File: config.mk
export PLATFORM = ihp-sg13g2
export DESIGN_NAME = seg7_capture
export DESIGN_NICKNAME = d
export VERILOG_FILES = /design/src/rtl/seg7_pkg.sv /design/src/rtl/seg7_to_bcd.sv /design/src/rtl/seg7_capture.sv
export SDC_FILE = /design/constraint.sdc
export NUM_CORES = 1
export LEC_CHECK = 0
export BUFFER_PORTS_ARGS = -buffer_cell sg13g2_buf_2
export CAP_MARGIN = 20
export CORE_MARGIN = 20
export CORE_UTILIZATION = 59
export DETAILED_ROUTE_END_ITERATION = 8
export PLACE_DENSITY = 0.91
export REMOVE_ABC_BUFFERS = 1
export SYNTH_ARGS = -nofsm -noshare
export SYNTH_HDL_FRONTEND = slang
export SYNTH_SLANG_ARGS = --single-unit
export TNS_END_PERCENT = 1
File: constraint.sdc
create_clock -name clk -period 5 [get_ports clk]
set_clock_uncertainty 0.15 [all_clocks]
set_input_delay 0.5 -clock clk [delete_from_list [all_inputs] [get_ports clk]]
set_output_delay 0.5 -clock clk [all_outputs]
set_load 0.005 [all_outputs]
File: src/rtl/seg7_pkg.sv
// Shared constants for the 7-segment capture block: glyph patterns ({s6..s0},
// active-low), special nibble codes and the frame FSM encoding.
package seg7_pkg;

  localparam logic [6:0] GLYPH_0     = 7'h08;
  localparam logic [6:0] GLYPH_1     = 7'h6D;
  localparam logic [6:0] GLYPH_2     = 7'h22;
  localparam logic [6:0] GLYPH_3     = 7'h24;
  localparam logic [6:0] GLYPH_4     = 7'h45;
  localparam logic [6:0] GLYPH_5     = 7'h14;
  localparam logic [6:0] GLYPH_6     = 7'h10;
  localparam logic [6:0] GLYPH_7     = 7'h2D;
  localparam logic [6:0] GLYPH_8     = 7'h00;
  localparam logic [6:0] GLYPH_9     = 7'h04;
  localparam logic [6:0] GLYPH_BLANK = 7'h7F;

  localparam logic [3:0] BLANK = 4'hF;
  localparam logic [3:0] ERR   = 4'hE;

  typedef enum logic {
    SCAN = 1'b0,
    HOLD = 1'b1
  } state_e;

endpackage

File: src/rtl/seg7_to_bcd.sv
// Combinational glyph decoder: active-low segment pattern to BCD nibble.
// Unknown patterns decode to ERR with the error flag set.
import seg7_pkg::*;

module seg7_to_bcd (
  input  logic [6:0] pattern_i,
  output logic [3:0] nibble_o,
  output logic       err_o
);

  always_comb begin
    nibble_o = ERR;
    err_o    = 1'b0;
    case (pattern_i)
      GLYPH_0:     nibble_o = 4'h0;
      GLYPH_1:     nibble_o = 4'h1;
      GLYPH_2:     nibble_o = 4'h2;
      GLYPH_3:     nibble_o = 4'h3;
      GLYPH_4:     nibble_o = 4'h4;
      GLYPH_5:     nibble_o = 4'h5;
      GLYPH_6:     nibble_o = 4'h6;
      GLYPH_7:     nibble_o = 4'h7;
      GLYPH_8:     nibble_o = 4'h8;
      GLYPH_9:     nibble_o = 4'h9;
      GLYPH_BLANK: nibble_o = BLANK;
      default:     err_o    = 1'b1;
    endcase
  end

endmodule

File: src/rtl/seg7_capture.sv
// Snoops a multiplexed 4-digit 7-segment display bus, debounces each digit
// and hands complete frames to a consumer over a valid/ready handshake.
import seg7_pkg::*;

module seg7_capture #(
  parameter int STABLE_CYCLES = 4
) (
  input  logic        clk,
  input  logic        rst_n,
  input  logic [6:0]  seg,
  input  logic [3:0]  an,
  output logic [15:0] bcd,
  output logic [3:0]  digit_err,
  output logic        out_valid,
  input  logic        out_ready,
  output logic        overrun
);

  // Commit fires on the equal-comparison that makes the run STABLE_CYCLES long.
  localparam logic [7:0] COMMIT_AT = 8'(STABLE_CYCLES - 2);

  logic [10:0] sample_q, prev_q;
  logic [7:0]  cnt_q, cnt_d;
  logic [3:0]  slot_nib_q [4];
  logic [3:0]  slot_nib_d [4];
  logic [3:0]  slot_err_q, slot_err_d;
  logic [3:0]  seen_q, seen_d;
  logic [3:0]  hit;
  logic [15:0] bcd_q;
  logic [3:0]  digit_err_q;
  logic        out_valid_q, overrun_q;
  state_e      state_q;

  logic [3:0]  sample_an;
  logic [6:0]  sample_seg;
  logic        addressable, same, commit, frame_done, handshake;
  logic [3:0]  dec_nib;
  logic        dec_err;
  logic [15:0] frame_bcd;

  assign sample_an   = sample_q[10:7];
  assign sample_seg  = sample_q[6:0];
  assign addressable = sample_an inside {4'b1110, 4'b1101, 4'b1011, 4'b0111};
  assign same        = (sample_q == prev_q);
  assign commit      = addressable && same && (cnt_q == COMMIT_AT);
  assign handshake   = out_valid_q && out_ready;

  always_comb begin
    cnt_d = 8'd0;
    if (addressable && same)
      cnt_d = (cnt_q == 8'hFF) ? cnt_q : cnt_q + 8'd1;
  end

  seg7_to_bcd u_dec (
    .pattern_i (sample_seg),
    .nibble_o  (dec_nib),
    .err_o     (dec_err)
  );

  generate
    for (genvar gi = 0; gi < 4; gi++) begin : g_slot
      assign hit[gi]        = commit && !sample_an[gi];
      assign seen_d[gi]     = seen_q[gi] | hit[gi];
      assign slot_nib_d[gi] = hit[gi] ? dec_nib : slot_nib_q[gi];
      assign slot_err_d[gi] = hit[gi] ? dec_err : slot_err_q[gi];
    end
  endgenerate

  // Frame completion looks at this cycle's commit too, so a 4th commit and a
  // handshake landing together are resolved in the same edge.
  assign frame_done = &seen_d;
  assign frame_bcd  = {slot_nib_d[3], slot_nib_d[2], slot_nib_d[1], slot_nib_d[0]};

  always_ff @(posedge clk) begin
    if (!rst_n) begin
      sample_q    <= '1;
      prev_q      <= '1;
      cnt_q       <= 8'd0;
      slot_nib_q  <= '{default: 4'h0};
      slot_err_q  <= 4'h0;
      seen_q      <= 4'h0;
      bcd_q       <= 16'h0000;
      digit_err_q <= 4'h0;
      out_valid_q <= 1'b0;
      overrun_q   <= 1'b0;
      state_q     <= SCAN;
    end else begin
      sample_q   <= {an, seg};
      prev_q     <= sample_q;
      cnt_q      <= cnt_d;
      slot_nib_q <= slot_nib_d;
      slot_err_q <= slot_err_d;
      seen_q     <= seen_d;
      case (state_q)
        SCAN: begin
          if (frame_done) begin
            bcd_q       <= frame_bcd;
            digit_err_q <= slot_err_d;
            out_valid_q <= 1'b1;
            seen_q      <= 4'h0;
            state_q     <= HOLD;
          end
        end
        HOLD: begin
          if (handshake) begin
            if (frame_done) begin
              bcd_q       <= frame_bcd;
              digit_err_q <= slot_err_d;
              seen_q      <= 4'h0;
            end else begin
              out_valid_q <= 1'b0;
              state_q     <= SCAN;
            end
          end else if (frame_done) begin
            overrun_q <= 1'b1;
            seen_q    <= 4'h0;
          end
        end
        default: state_q <= SCAN;
      endcase
    end
  end

  assign bcd       = bcd_q;
  assign digit_err = digit_err_q;
  assign out_valid = out_valid_q;
  assign overrun   = overrun_q;

endmodule

Yosys cells after proc, flatten, opt, wreduce, memory -nomap -nowiden. Cells that the tools add are included. Widths: inputs -> output; s select.

Output and inout bits: 22. Flip-flop bits (word level): 77. Input port bits: 14. Logic and storage cells: 84.

$add $sub $neg: 1. Multiplexer cells: 23. Reduce and logical (&&, ||, !) cells: 19. Equal/unequal tests: 20. Bitwise logic cells: 7.

Operators with widths (count): $pmux 4 s11 (1); $mux 16 (2); $pmux 16 s2 (1); $mux 4 (6); $eq 7x6->1 const B (3); $eq 7x7->1 const B (3); $eq 7x5->1 const B (2); $eq 4x4->1 const B (3); $eq 11x11->1 (1); $reduce_or 11->1 (1); $mux 1 (10); $add 8x1->8 const B (1); $eq 8x2->1 const B (1); $eq 8x8->1 const B (1); $pmux 4 s2 (1); $eq 7x3->1 const B (1); $eq 7x4->1 const B (1); $logic_and 1x1->1 (7); $logic_not 7->1 (1); $reduce_and 6->1 (1); $eq 4x3->1 const B (1); $logic_not 1->1 (4); $ne 2x2->1 const B (2); $or 1x1->1 (4); 8 further kinds (11).

Longest topological paths before layout. Gate-level depths: netlist (run 1).

Depth in word-level cells: 10. Depth in mapped cells: 10. Gate-level depth less buffers: 7.

Modules after synthesis. A second synthesis (run 1) with hierarchy kept.

Cells, all modules: 328. Area, all modules: 6626.0 um^2.

By module, submodules not included: seg7_capture (seq. area each 3772.1 um^2, cells an instance 282, instances 1, area an instance 6167.0 um^2); seg7_to_bcd (seq. area each 0.0 um^2, cells an instance 46, instances 1, area an instance 459.0 um^2).

Worst setup path after synthesis (run 1). OpenSTA, ideal clock, no wires.

Path kind: register -> register. Start: reg sample_q[10]. End: reg bcd_q[11] (netlist: bcd[11]). Required time: 4728 ps. Arrival: 1529 ps. Period minus slack after synthesis: 1801 ps. Setup time: 122 ps. Setup slack: 3199 ps. Path buffers: 3. Stages on the path, launching flop included: 11. Cells stage by stage: dfrbpq_1 buf_8 or2_1 a221oi_1 and3_1 a21oi_1 or4_1 buf_4 nor2b_2 buf_8 mux2_1.

Longest elaborated chain between the ends: 10. Elaborated cells on any way between the ends: 22. Classes of those cells: eq/ne (5); mux (4); bitwise (4); reduce/logical (9).

RTL lines: from (decl) (line seg7_capture.sv:22) `logic [10:0] sample_q, prev_q;`; from (signal assigned) (line seg7_capture.sv:88) `sample_q <= {an, seg};`; $eq 4x4->1 or $eq 4x3->1 (tied branches) (line seg7_capture.sv:43) `assign addressable = sample_an inside {4'b1110, 4'b1101, 4'b1011, 4'b0111};`; $reduce_bool 4->1 (line seg7_capture.sv:43); $logic_and 1x1->1 (2 in a row) (line seg7_capture.sv:45) `assign commit = addressable && same && (cnt_q == COMMIT_AT);`; $logic_and 1x1->1 (line seg7_capture.sv:62) `assign hit[gi] = commit && !sample_an[gi];`; $or 1x1->1 (line seg7_capture.sv:63) `assign seen_d[gi] = seen_q[gi] | hit[gi];`; $reduce_and 4->1 (line seg7_capture.sv:71) `assign frame_done = &seen_d;`; $mux 16 * (line seg7_capture.sv:96, seg7_capture.sv:106); $mux 16 (line seg7_capture.sv:105) `if (handshake) begin`; $pmux 16 s2 * (line seg7_capture.sv:94) `case (state_q)`; to (signal assigned) (line seg7_capture.sv:97) `bcd_q <= frame_bcd;`; to (signal assigned) (line seg7_capture.sv:107) `bcd_q <= frame_bcd;`; to (decl) (line seg7_capture.sv:29) `logic [15:0] bcd_q;`.

Mark *: on every way between the ends. The rest lies on a longest branch, timed or not. The select of a mux whose other input is x is not followed. A chain may end at the register's enable or synchronous reset.

Worst setup path after layout (run 1).
Start: reg sample_q[9]. End: reg bcd_q[0] (netlist: bcd[0]).

The elaborated chain is that of the path after synthesis.

==> flow_summary_export.csv, run 1 <==
group,metric,value,unit
yosys,yosys.cell_types.count,37,
outcome,status,"finished with violations",
yosys,synth_cells,355,
sta,setup_viol,0,
clocking,clk_latency,0.33,ns
floorplan,die_h,147.1,microns
routing,wl_metal3,3935,microns
sta,tightest_slew,0.4322,ns
yosys,ys_seq_area_share,55.75,%
clocking,postCtsSetupBuffers,0,
routing,ant_nets,0,
floorplan,pin_count,36,
grt,grt_max_degree,17,
sta,final.setup.tns,0,ns
yosys,synth_warnings,1,
placed_design,dp_hpwl,7938,microns
grt,overflow,0,
clocking,cts_tree,"built",
setup_path,crit_required,5.06,ns
clocking,htree_levels,4,
placed_design,io_buffers,35,
layout,diodes,0,
floorplan,start_util,62.21,%
setup_path,r2r_cells,9,
min_path,whs_endpoint,"seen_q[2]",
routing,vias_per_cell,5.502,
floorplan,die_w,147.1,microns
sta,fmax,395.0,MHz
grt,grt_pass1_vias,2701,
setup_path,rr_endpoint,"bcd[0]",
min_path,min_from,"seen_q[2]",
clocking,clk_pin_slew,0.03,ns
sta,drv_fanout,1,
floorplan,taps,0,
floorplan,num_rows,27,
setup_path,r2r_start,"sample_q[9]",
clocking,clockRootBuffer,"buf_4",
layout,area_delta_synth_final,16.57,%
routing,wirelength,10200,microns
min_path,min_path_type,"flop to flop",
sta,period_share,50.63,%
sta,hold_ws,0.1570,ns
clocking,hold_buffers,0,
layout,fin_nets,497,
floorplan,dieArea,21630,sq um
layout,fin_util,72.52,%
grt,grt_use_total,6.843,%
power_and_ir_drop,p_leak,237.1,nW
routing,wl_metal4,230,microns
routing,vias,2663,
placed_design,placed_area,7479,sq um
grt,antenna_found_initial,0,
sta,maxSlewViolCount,0,
routing,drt-metal2-wl,6029,microns
placed_design,place.gp.congestion,0.5001,
power_and_ir_drop,ir_worst_vdd,1.851,mV
floorplan,core_region_area,10880,sq um
clocking,cts_resized,0,
sta,hold_viol,0,
clocking,clock-sinks,77,
layout,final_layout_size_suffix_gt1_share,13.22,%
setup_path,path_max_fanout,8,
setup_path,cp-end-kind,"flop",
outcome,violations,"fanout limit",
min_path,hold_depth,2,
routing,drcViolationCount,0,
clocking,cts_buffer_depth,2,
routing,drt_iter0_markers,177,
layout,final_cell_mix,"dfrbpq_1 (77), tiehi (77), and2_1 (38), buf_2 (35), nor2_1 (28)",
yosys,syn-mean-instance-area,19.06,sq um
yosys,ys_ff_latch,77,
setup_path,reg2reg_slack,2.47,ns
layout,final_area,7887,sq um
sta,relSlewSlack,82.76,%
setup_path,crit_type,"flop to flop",
clocking,numCtsBuffers,17,
sta,rsz0062_at_grt,"no",
power_and_ir_drop,powerDensity,161.1,nW/um^2
grt,grt_pass1_wl,16570,microns
yosys,synth_area,6766,sq um
setup_path,startpoint_type,"flop",
routing,drt-pass1-iter-count,4,
setup_path,cp.arrival,2.60,ns
job,drv_cap,0,
sta,timing.final.crit_period,2.532,ns
routing,wl_per_cell,21.07,microns
==> flip-flops by register name (all words and copies together), names as in the netlist <==
| register | flops |
|---|---|
| prev_q | 11 |
| sample_q | 11 |
| overrun | 1 |
| slot_nib_q | 16 |
| digit_err | 4 |
| seen_q | 4 |
| out_valid | 1 |
| state_q | 1 |
| bcd | 16 |
| cnt_q | 8 |
| slot_err_q | 4 |
==> how the worst max path moves through the flow <==
stage | start | end | slack [ns]
global route | sample_q[9] | bcd[1] | 2.30
detailed placement | sample_q[8] | bcd[1] | 2.51
floorplan | sample_q[10] | bcd[0] | 2.98
global placement | sample_q[10] | bcd[0] | 2.66
CTS | sample_q[9] | bcd[1] | 2.50
finish | sample_q[9] | bcd[0] | 2.47
==> worst max-delay path, cell delays in order (launching register included) <==
cell	delay (ns)
dfrbpq_1	0.27
xnor2_1	0.12
a221oi_1	0.36
and3_1	0.21
a21oi_1	0.09
or4_1	0.30
nor2b_2	0.21
buf_1	0.23
buf_1	0.26
mux2_1	0.21
==> synth_stat cells, drive strengths merged <==
| master | number | area (sq um) |
|---|---|---|
| nor2b | 8 | 76.20 |
| nand2 | 21 | 156.0 |
| a221oi | 3 | 43.55 |
| and2 | 38 | 344.7 |
| and3 | 8 | 101.6 |
| a21oi | 14 | 127.0 |
| o21ai | 8 | 72.58 |
| nor4 | 14 | 217.7 |
| xnor2 | 5 | 72.58 |
| and4 | 1 | 14.52 |
| nor2 | 28 | 203.2 |
| mux2 | 23 | 417.3 |
| nand4 | 2 | 21.77 |
| dlygate4sd2 | 2 | 29.03 |
| a22oi | 3 | 32.55 |
| buf | 18 | 257.6 |
| a21o | 3 | 38.10 |
| nor3 | 19 | 186.9 |
| nand3 | 6 | 54.43 |
| dfrbpq | 77 | 3772 |
| or3 | 1 | 12.70 |
| or4 | 3 | 45.36 |
| or2 | 4 | 38.10 |
| tiehi | 1 | 7.258 |
| inv | 11 | 59.88 |
| nand2b | 24 | 217.7 |
| xor2 | 10 | 145.2 |
==> routing by layer <==
layer	vias to the layer above	part of all wire [%]	track usage (%)
Metal2	1174	59	18.96
Metal5	-	0.049	0
Metal3	49	39	9.580
Metal1	1438	-	-
Metal4	2	2.3	0
==> logic make-up after synthesis <==
group | count (synthesis) | synth area share, %
flops | 77 | 55.75
compound gates | 31 | 4.638
mux | 23 | 6.168
simple gates | 177 | 24.99
other cells | 1 | 0.1073
buf+inv | 31 | 5.122
xor+xnor | 15 | 3.218
==> report_power, final <==
| part | internal (mW) | total (mW) | switching (mW) |
|---|---|---|---|
| sequential | 0.825 | 0.831 | 0.00552 |
| clock | 0.243 | 0.395 | 0.153 |
| combinational | 0.0157 | 0.0447 | 0.0290 |
| total | 1.08 | 1.27 | 0.187 |
==> layout make-up <==
cell class                 instances  area (sq um)
multi-input combinational        246          2640
sequential                        77          3772
clock inverter                     3         16.33
tie                               77         558.8
clock buffer                      17         391.9
fill                             455          2988
inverter                          11         59.88
timing repair buffer              53         448.2
==> metrics by stage <==
step                      setup WS (ns)  instances  power [mW]
after global routing              2.299        484       1.311
after CTS                         2.496        484       1.277
after floorplan                   2.975        411      0.8658
after detailed placement          2.508        464      0.8810
after global placement            2.657        464      0.8793
final                             2.468        484       1.271
No activity file was read; power rests on OpenSTA's default activity.
==> run 2, diff against run 1 <==
--- a/config.mk
+++ b/config.mk
@@ -5,12 +5,13 @@
 export SDC_FILE = /design/constraint.sdc
 export NUM_CORES = 1
 export LEC_CHECK = 0
+export ABC_AREA = 1
 export BUFFER_PORTS_ARGS = -buffer_cell sg13g2_buf_2
 export CAP_MARGIN = 20
 export CORE_MARGIN = 20
-export CORE_UTILIZATION = 59
+export CORE_UTILIZATION = 53
 export DETAILED_ROUTE_END_ITERATION = 8
-export PLACE_DENSITY = 0.91
+export PLACE_DENSITY = 0.87
 export REMOVE_ABC_BUFFERS = 1
 export SYNTH_ARGS = -nofsm -noshare
 export SYNTH_HDL_FRONTEND = slang
==> constraint.sdc (replaced) <==
create_clock -name clk -period 2 [get_ports clk]
set_clock_uncertainty 0.15 [all_clocks]
set_input_delay 0.2 -clock clk [delete_from_list [all_inputs] [get_ports clk]]
set_output_delay 0.2 -clock clk [all_outputs]
set_load 0.005 [all_outputs]
==> run 2 against run 1 <==
Compared with the run above:
- the run still ends with fanout limit unresolved
- clock-buffer cell count unchanged
- non-clock buffer count increased by 17
- sequential share of layout area decreased by 2.5 points
- register-to-register slack got worse by 2.3 ns
- synthesized cell count grew 24%
==> flow_summary_export.csv, run 2 <==
group,metric,value,unit
floorplan,taps,0,
yosys,synth_comb_area_leader,"simple AND/OR/NAND/NOR gates",
outcome,status,"finished with violations",
setup_path,worstPathCellList,"nand2_1 -> nand2_1 -> inv_1 -> nor2_2 -> nand2_1 -> nor2_2 -> nand3_1 -> nand2b_2 -> nand2_2 -> nor3_1 -> buf_1 -> nor2_1 -> nor2_1",
yosys,ys_dominant_reg_cell,"dfrbpq_1",
sta,final.setup.tns,0,ns
placed_design,placed_area,7711,sq um
floorplan,core_region_area,12370,sq um
setup_path,max_stage_delay,0.25,ns
grt,antenna_found_initial,0,
clocking,postCtsSetupBuffers,0,
routing,ant_nets,0,
clocking,clockRootBuffer,"buf_4",
yosys,ys_ff_latch,77,
clocking,clk_latency,0.33,ns
yosys,synthDominantCellAreaShare,55.74,%
clocking,clk_pin_slew,0.03,ns
clocking,numCtsBuffers,17,
setup_path,cp-end-kind,"flop",
setup_path,cp_common_cell,"nand2_1",
setup_path,crit_slowest_cell,"dfrbpq_1",
setup_path,startpoint_type,"flop",
layout,diodes,0,
sta,fmax,552.6,MHz
min_path,min_path_type,"input port to flop",
yosys,synth-xor-area-share,2.788,%
sta,drv_fanout,1,
clocking,cts_tree,"built",
layout,final_area,8315,sq um
setup_path,cp.arrival,1.86,ns
floorplan,die_w,153,microns
yosys,synth_area_leader_cell,"dfrbpq_1",
yosys,synth_most_common_cell,"nand2_1",
yosys,syn-mean-instance-area,15.35,sq um
layout,area_delta_synth_final,22.87,%
yosys,yosys-top-cells-area,"dfrbpq_1 (56%), nand2_1 (9.4%), nor2_1 (9.2%)",
sta,rsz0062_at_grt,"no",
grt,grt_max_degree,17,
layout,layout_commonest_cell,"nand2_1",
sta,timing.final.crit_period,1.809,ns
floorplan,start_util,54.73,%
yosys,ys_seq_area_share,55.74,%
layout,fillers,640,
placed_design,dp_cells,564,
yosys,synth_common_cells,"nand2_1 (88), nor2_1 (86), dfrbpq_1 (77)",
power_and_ir_drop,powerDensity,384.6,nW/um^2
routing,drcViolationCount,0,
routing,wl_per_cell,19.18,microns
setup_path,cp.buffers_inverters,2,
placed_design,place.gp.congestion,0.4870,
clocking,htree_levels,4,
routing,drt-pass1-iter-count,4,
sta,hold_ws,0.03138,ns
setup_path,cp_num_cells,13,
yosys,yosys.cell_types.count,23,
routing,vias_per_cell,5.148,
outcome,violations,"fanout limit",
sta,maxSlewViolCount,0,
layout,final_cells,596,
floorplan,dieArea,23410,sq um
routing,vias,3068,
yosys,synth_area,6768,sq um
grt,grt_use_total,6.976,%
layout,final_cell_mix,"nand2_1 (88), nor2_1 (86), dfrbpq_1 (77), tiehi (77), buf_2 (35)",
clocking,cts_resized,0,
routing,wirelength,11430,microns
job,drv_cap,0,
yosys,yosys.area_share.simple,33.75,%
grt,grt_pass1_wl,18860,microns
power_and_ir_drop,p_leak,290.5,nW
yosys,synth_compound_area_share,3.351,%
yosys,synthMuxAreaShare,0,%
grt,overflow,0,
sta,relSlewSlack,89.48,%
setup_path,cpLargestDelayFamily,"simple AND/OR/NAND/NOR gates",
routing,drt_iter0_markers,174,
floorplan,pin_count,36,
placed_design,dp_hpwl,8870,microns
clocking,clock-sinks,77,
grt,grt_pass1_vias,3151,
yosys,synth_warnings,1,
sta,setup_viol,0,
yosys,synth_cells,441,
sta,period_share,90.47,%
sta,hold_viol,0,
sta,tightest_slew,0.2638,ns
layout,fin_util,67.25,%
layout,final_layout_size_suffix_gt1_share,12.75,%
layout,fin_nets,609,
setup_path,r2r_cells,13,
setup_path,crit_type,"flop to flop",
floorplan,num_rows,29,
placed_design,io_buffers,35,
min_path,hold_depth,4,
power_and_ir_drop,ir_worst_vdd,5.313,mV
setup_path,path_max_fanout,8,
floorplan,die_h,153,microns
clocking,cts_buffer_depth,2,
setup_path,crit_required,2.05,ns
-- run 2: changes by cell type after synthesis, moves of 6 or more --
| cell | previous run | this run |
|---|---|---|
| inv_1 | 11 | 30 |
| nor2b_1 | 7 | 13 |
| nand2_1 | 20 | 88 |
| nor4_2 | 6 | 0 |
| nand2_2 | 1 | 9 |
| and2_1 | 38 | 1 |
| nand3_1 | 6 | 27 |
| nor2_2 | 0 | 8 |
| nor4_1 | 8 | 0 |
| and3_1 | 8 | 0 |
| mux2_1 | 23 | 0 |
| nor2_1 | 28 | 86 |
-- run 2: power breakdown --
group / switching (mW) / internal (mW)
Combinational: 0.0760 / 0.0514
Sequential: 0.0129 / 2.06
Clock: 0.389 / 0.606
Total: 0.477 / 2.72
-- run 2: worst paths after layout --
check        slack (ns)   endpoint   startpoint
max                0.19     bcd[3]  sample_q[9]
min                0.03  out_valid    out_ready
max reg2reg        0.19     bcd[3]  sample_q[9]
min reg2reg        0.15    overrun      overrun
-- run 2: worst reg2reg max path, stage by stage, from the launching register on --
cell      delay (ns)
dfrbpq_1        0.25
nand2_1         0.08
nand2_1         0.05
inv_1           0.04
nor2_2          0.06
nand2_1         0.08
nor2_2          0.12
nand3_1         0.14
nand2b_2        0.06
nand2_2         0.06
nor3_1          0.22
buf_1           0.23
nor2_1          0.07
nor2_1          0.08
-- run 2: area by class of cell --
type / count / area (sq um) / area share, %
timing repair buffer: 70 / 687.7 / 8.270
multi-input combinational: 319 / 2700 / 32.47
sequential: 77 / 3772 / 45.36
clock buffer: 17 / 391.9 / 4.713
inverter: 33 / 188.7 / 2.269
clock inverter: 3 / 16.33 / 0.1964
tie: 77 / 558.8 / 6.720
-- run 2: kinds of logic after synthesis --
logic type / Yosys count
and+or+nand+nor: 281
buffers and inverters: 44
other: 1
DFF: 77
AOI/OAI and AO/OA: 25
xor gates and xnor gates: 13
-- run 2: repair_timing --
action / 4_1_cts / 5_1_grt
endpoints found under the hold margin: 15 / 0
setup endpoints to repair: 0 / 0
hold buffers: 12 / 0
-- run 2: stage by stage --
step	setup WS [ns]	power [mW]
finish	0.1905	3.198
global route	0.02115	3.297
CTS	0.1846	3.218
detailed placement	0.2082	2.204
global placement	0.3390	2.200
floorplan	0.02505	2.166
-- run 2: metal layers --
layer | vias up | track usage, % | wire length (microns)
Metal1 | 1675 | - | -
Metal2 | 1317 | 19.04 | 6395
Metal3 | 76 | 9.985 | 4550
Metal4 | 0 | 0 | 488
Metal5 | - | 0 | 0
==> run 3, diff against run 2 <==
--- a/config.mk
+++ b/config.mk
@@ -5,7 +5,6 @@
 export SDC_FILE = /design/constraint.sdc
 export NUM_CORES = 1
 export LEC_CHECK = 0
-export ABC_AREA = 1
 export BUFFER_PORTS_ARGS = -buffer_cell sg13g2_buf_2
 export CAP_MARGIN = 20
 export CORE_MARGIN = 20
==> run 3 against run 2 <==
Compared with the run above:
- the flow still finishes with violations (fanout limit)
- maximum frequency decreased by 3.3%
- utilization decreased by 0.48 points
- via count decreased by 11%
- global-route usage decreased by 0.68 points
- die area about the same
- critical endpoint is now digit_err[3]
- largest power group unchanged
- highest routed layer unchanged
==> flow_summary_export.csv, run 3 (synthesis results as in run 1) <==
group,metric,value,unit
sta,tightest_slew,0.3787,ns
setup_path,crit_type,"flop to flop",
sta,rsz0062_at_grt,"yes",
routing,vias,2732,
setup_path,cp-end-kind,"flop",
routing,wirelength,10490,microns
sta,final.setup.tns,0,ns
clocking,numCtsBuffers,17,
floorplan,num_rows,29,
placed_design,io_buffers,35,
grt,antenna_found_initial,0,
outcome,status,"finished with violations",
setup_path,path_max_fanout,8,
grt,grt_pass1_vias,2766,
placed_design,post-place-ws,-0.02463,ns
clocking,clk_pin_slew,0.03,ns
layout,diodes,0,
power_and_ir_drop,ir_worst_vdd,3.328,mV
clocking,clockRootBuffer,"buf_4",
routing,drcViolationCount,0,
grt,overflow,0,
outcome,violations,"fanout limit",
routing,top_layer,"Metal4",
sta,timing.final.crit_period,1.870,ns
sta,hold_viol,0,
sta,drv_fanout,1,
setup_path,max_stage_delay,0.37,ns
setup_path,crit_required,2.06,ns
placed_design,placed_area,7561,sq um
grt,grt_use_total,6.300,%
clocking,clock-sinks,77,
placed_design,dp_cells,473,
setup_path,worstPathCellList,"xnor2_1 -> nand2_1 -> or4_1 -> nor4_2 -> buf_1 -> nand2b_1 -> a21oi_1 -> mux2_1",
routing,wl_metal4,181,microns
floorplan,dieArea,23400,sq um
sta,setup_viol,0,
sta,relSlewSlack,84.90,%
routing,vias_per_cell,5.336,
routing,ant_nets,0,
clocking,cts_tree,"built",
floorplan,die_w,153.0,microns
clocking,cts_buffer_depth,2,
routing,drt_iter0_markers,102,
layout,fin_util,66.76,%
layout,final_layout_size_suffix_gt1_share,13.87,%
floorplan,die_h,153.0,microns
setup_path,cp.arrival,1.93,ns
clocking,htree_levels,4,
sta,worst_slack,0.1295,ns
routing,drt-pass1-iter-count,4,
floorplan,start_util,54.72,%
sta,period_share,93.52,%
min_path,min_path_type,"flop to flop",
sta,hold_ws,0.1510,ns
routing,wl_per_cell,20.49,microns
routing,wl_metal3,4144,microns
sta,maxSlewViolCount,0,
clocking,clk_latency,0.34,ns
layout,regArea,3776,sq um
placed_design,place.gp.congestion,0.4939,
power_and_ir_drop,powerDensity,388.9,nW/um^2
floorplan,pin_count,36,
grt,grt_pass1_wl,16900,microns
routing,drt-metal2-wl,6165,microns
layout,fillers,597,
layout,area_delta_synth_final,22.02,%
grt,grt_max_degree,17,
floorplan,core_region_area,12370,sq um
layout,final_area,8256,sq um
layout,final_cell_mix,"tiehi (77), dfrbpq_1 (75), and2_1 (38), buf_2 (37), buf_1 (29)",
sta,fmax,534.6,MHz
setup_path,startpoint_type,"flop",
placed_design,dp_hpwl,7944,microns
setup_path,crit_slowest_cell,"nor4_2",
layout,layout_commonest_cell,"tiehi",
job,drv_cap,0,
power_and_ir_drop,p_total,3.210,mW
power_and_ir_drop,p_leak,303.4,nW
layout,fin_nets,525,
layout,multiInputGateArea,2647,sq um
layout,final_cells,512,
floorplan,taps,0,
-- run 3: cell count changes in the layout (fill, tap and decap cells not counted), sizes merged, moves of 14 or more --
cell,before,now
and2,1,38
inv,36,14
mux2,0,23
nand2,97,21
nand3,27,6
nor2,94,28
nor4,0,14
-- run 3: area by class of cell --
class	count	area share, %
Multi-Input combinational cell	246	32.07
Clock buffer	17	4.747
Tie cell	77	6.769
Clock inverter	3	0.1978
Timing Repair Buffer	81	9.758
Sequential cell	77	45.74
Inverter	11	0.7253
-- run 3: repair_timing --
action                     in CTS  in global routing
gates resized for setup         0                  3
setup endpoints to repair      17                 21
hold endpoints to repair       13                  0
hold buffers                   13                  0
pin swaps                       1                  2
setup buffers                   2                  4
-- run 3: worst max-delay path: cells and delay by family (launching register included) --
kind                   cells  cell delay [ns]
AO/OA/AOI/OAI              1             0.08
XOR/XNOR                   1             0.12
AND/OR/NAND/NOR            4             0.85
flip-flops                 1             0.25
buffers and inverters      1             0.16
multiplexers               1             0.14
-- run 3: power breakdown --
part / internal (mW) / switching [mW]
clock: 0.607 / 0.394
sequential: 2.06 / 0.0133
combinational: 0.0564 / 0.0762
-- run 3: metal layers --
metal | vias to the layer above | track usage (%)
Metal1 | 1495 | -
Metal2 | 1194 | 17.12
Metal3 | 43 | 9.081
Metal4 | 0 | 0
Metal5 | - | 0
-- run 3: path summary, 6_finish.rpt --
kind,end,slack (ns),cells after the start,from
min reg2reg,cnt_q[5],0.15,2,cnt_q[5]
min,cnt_q[5],0.15,2,cnt_q[5]
max reg2reg,digit_err[3],0.13,8,sample_q[3]
max,digit_err[3],0.13,8,sample_q[3]
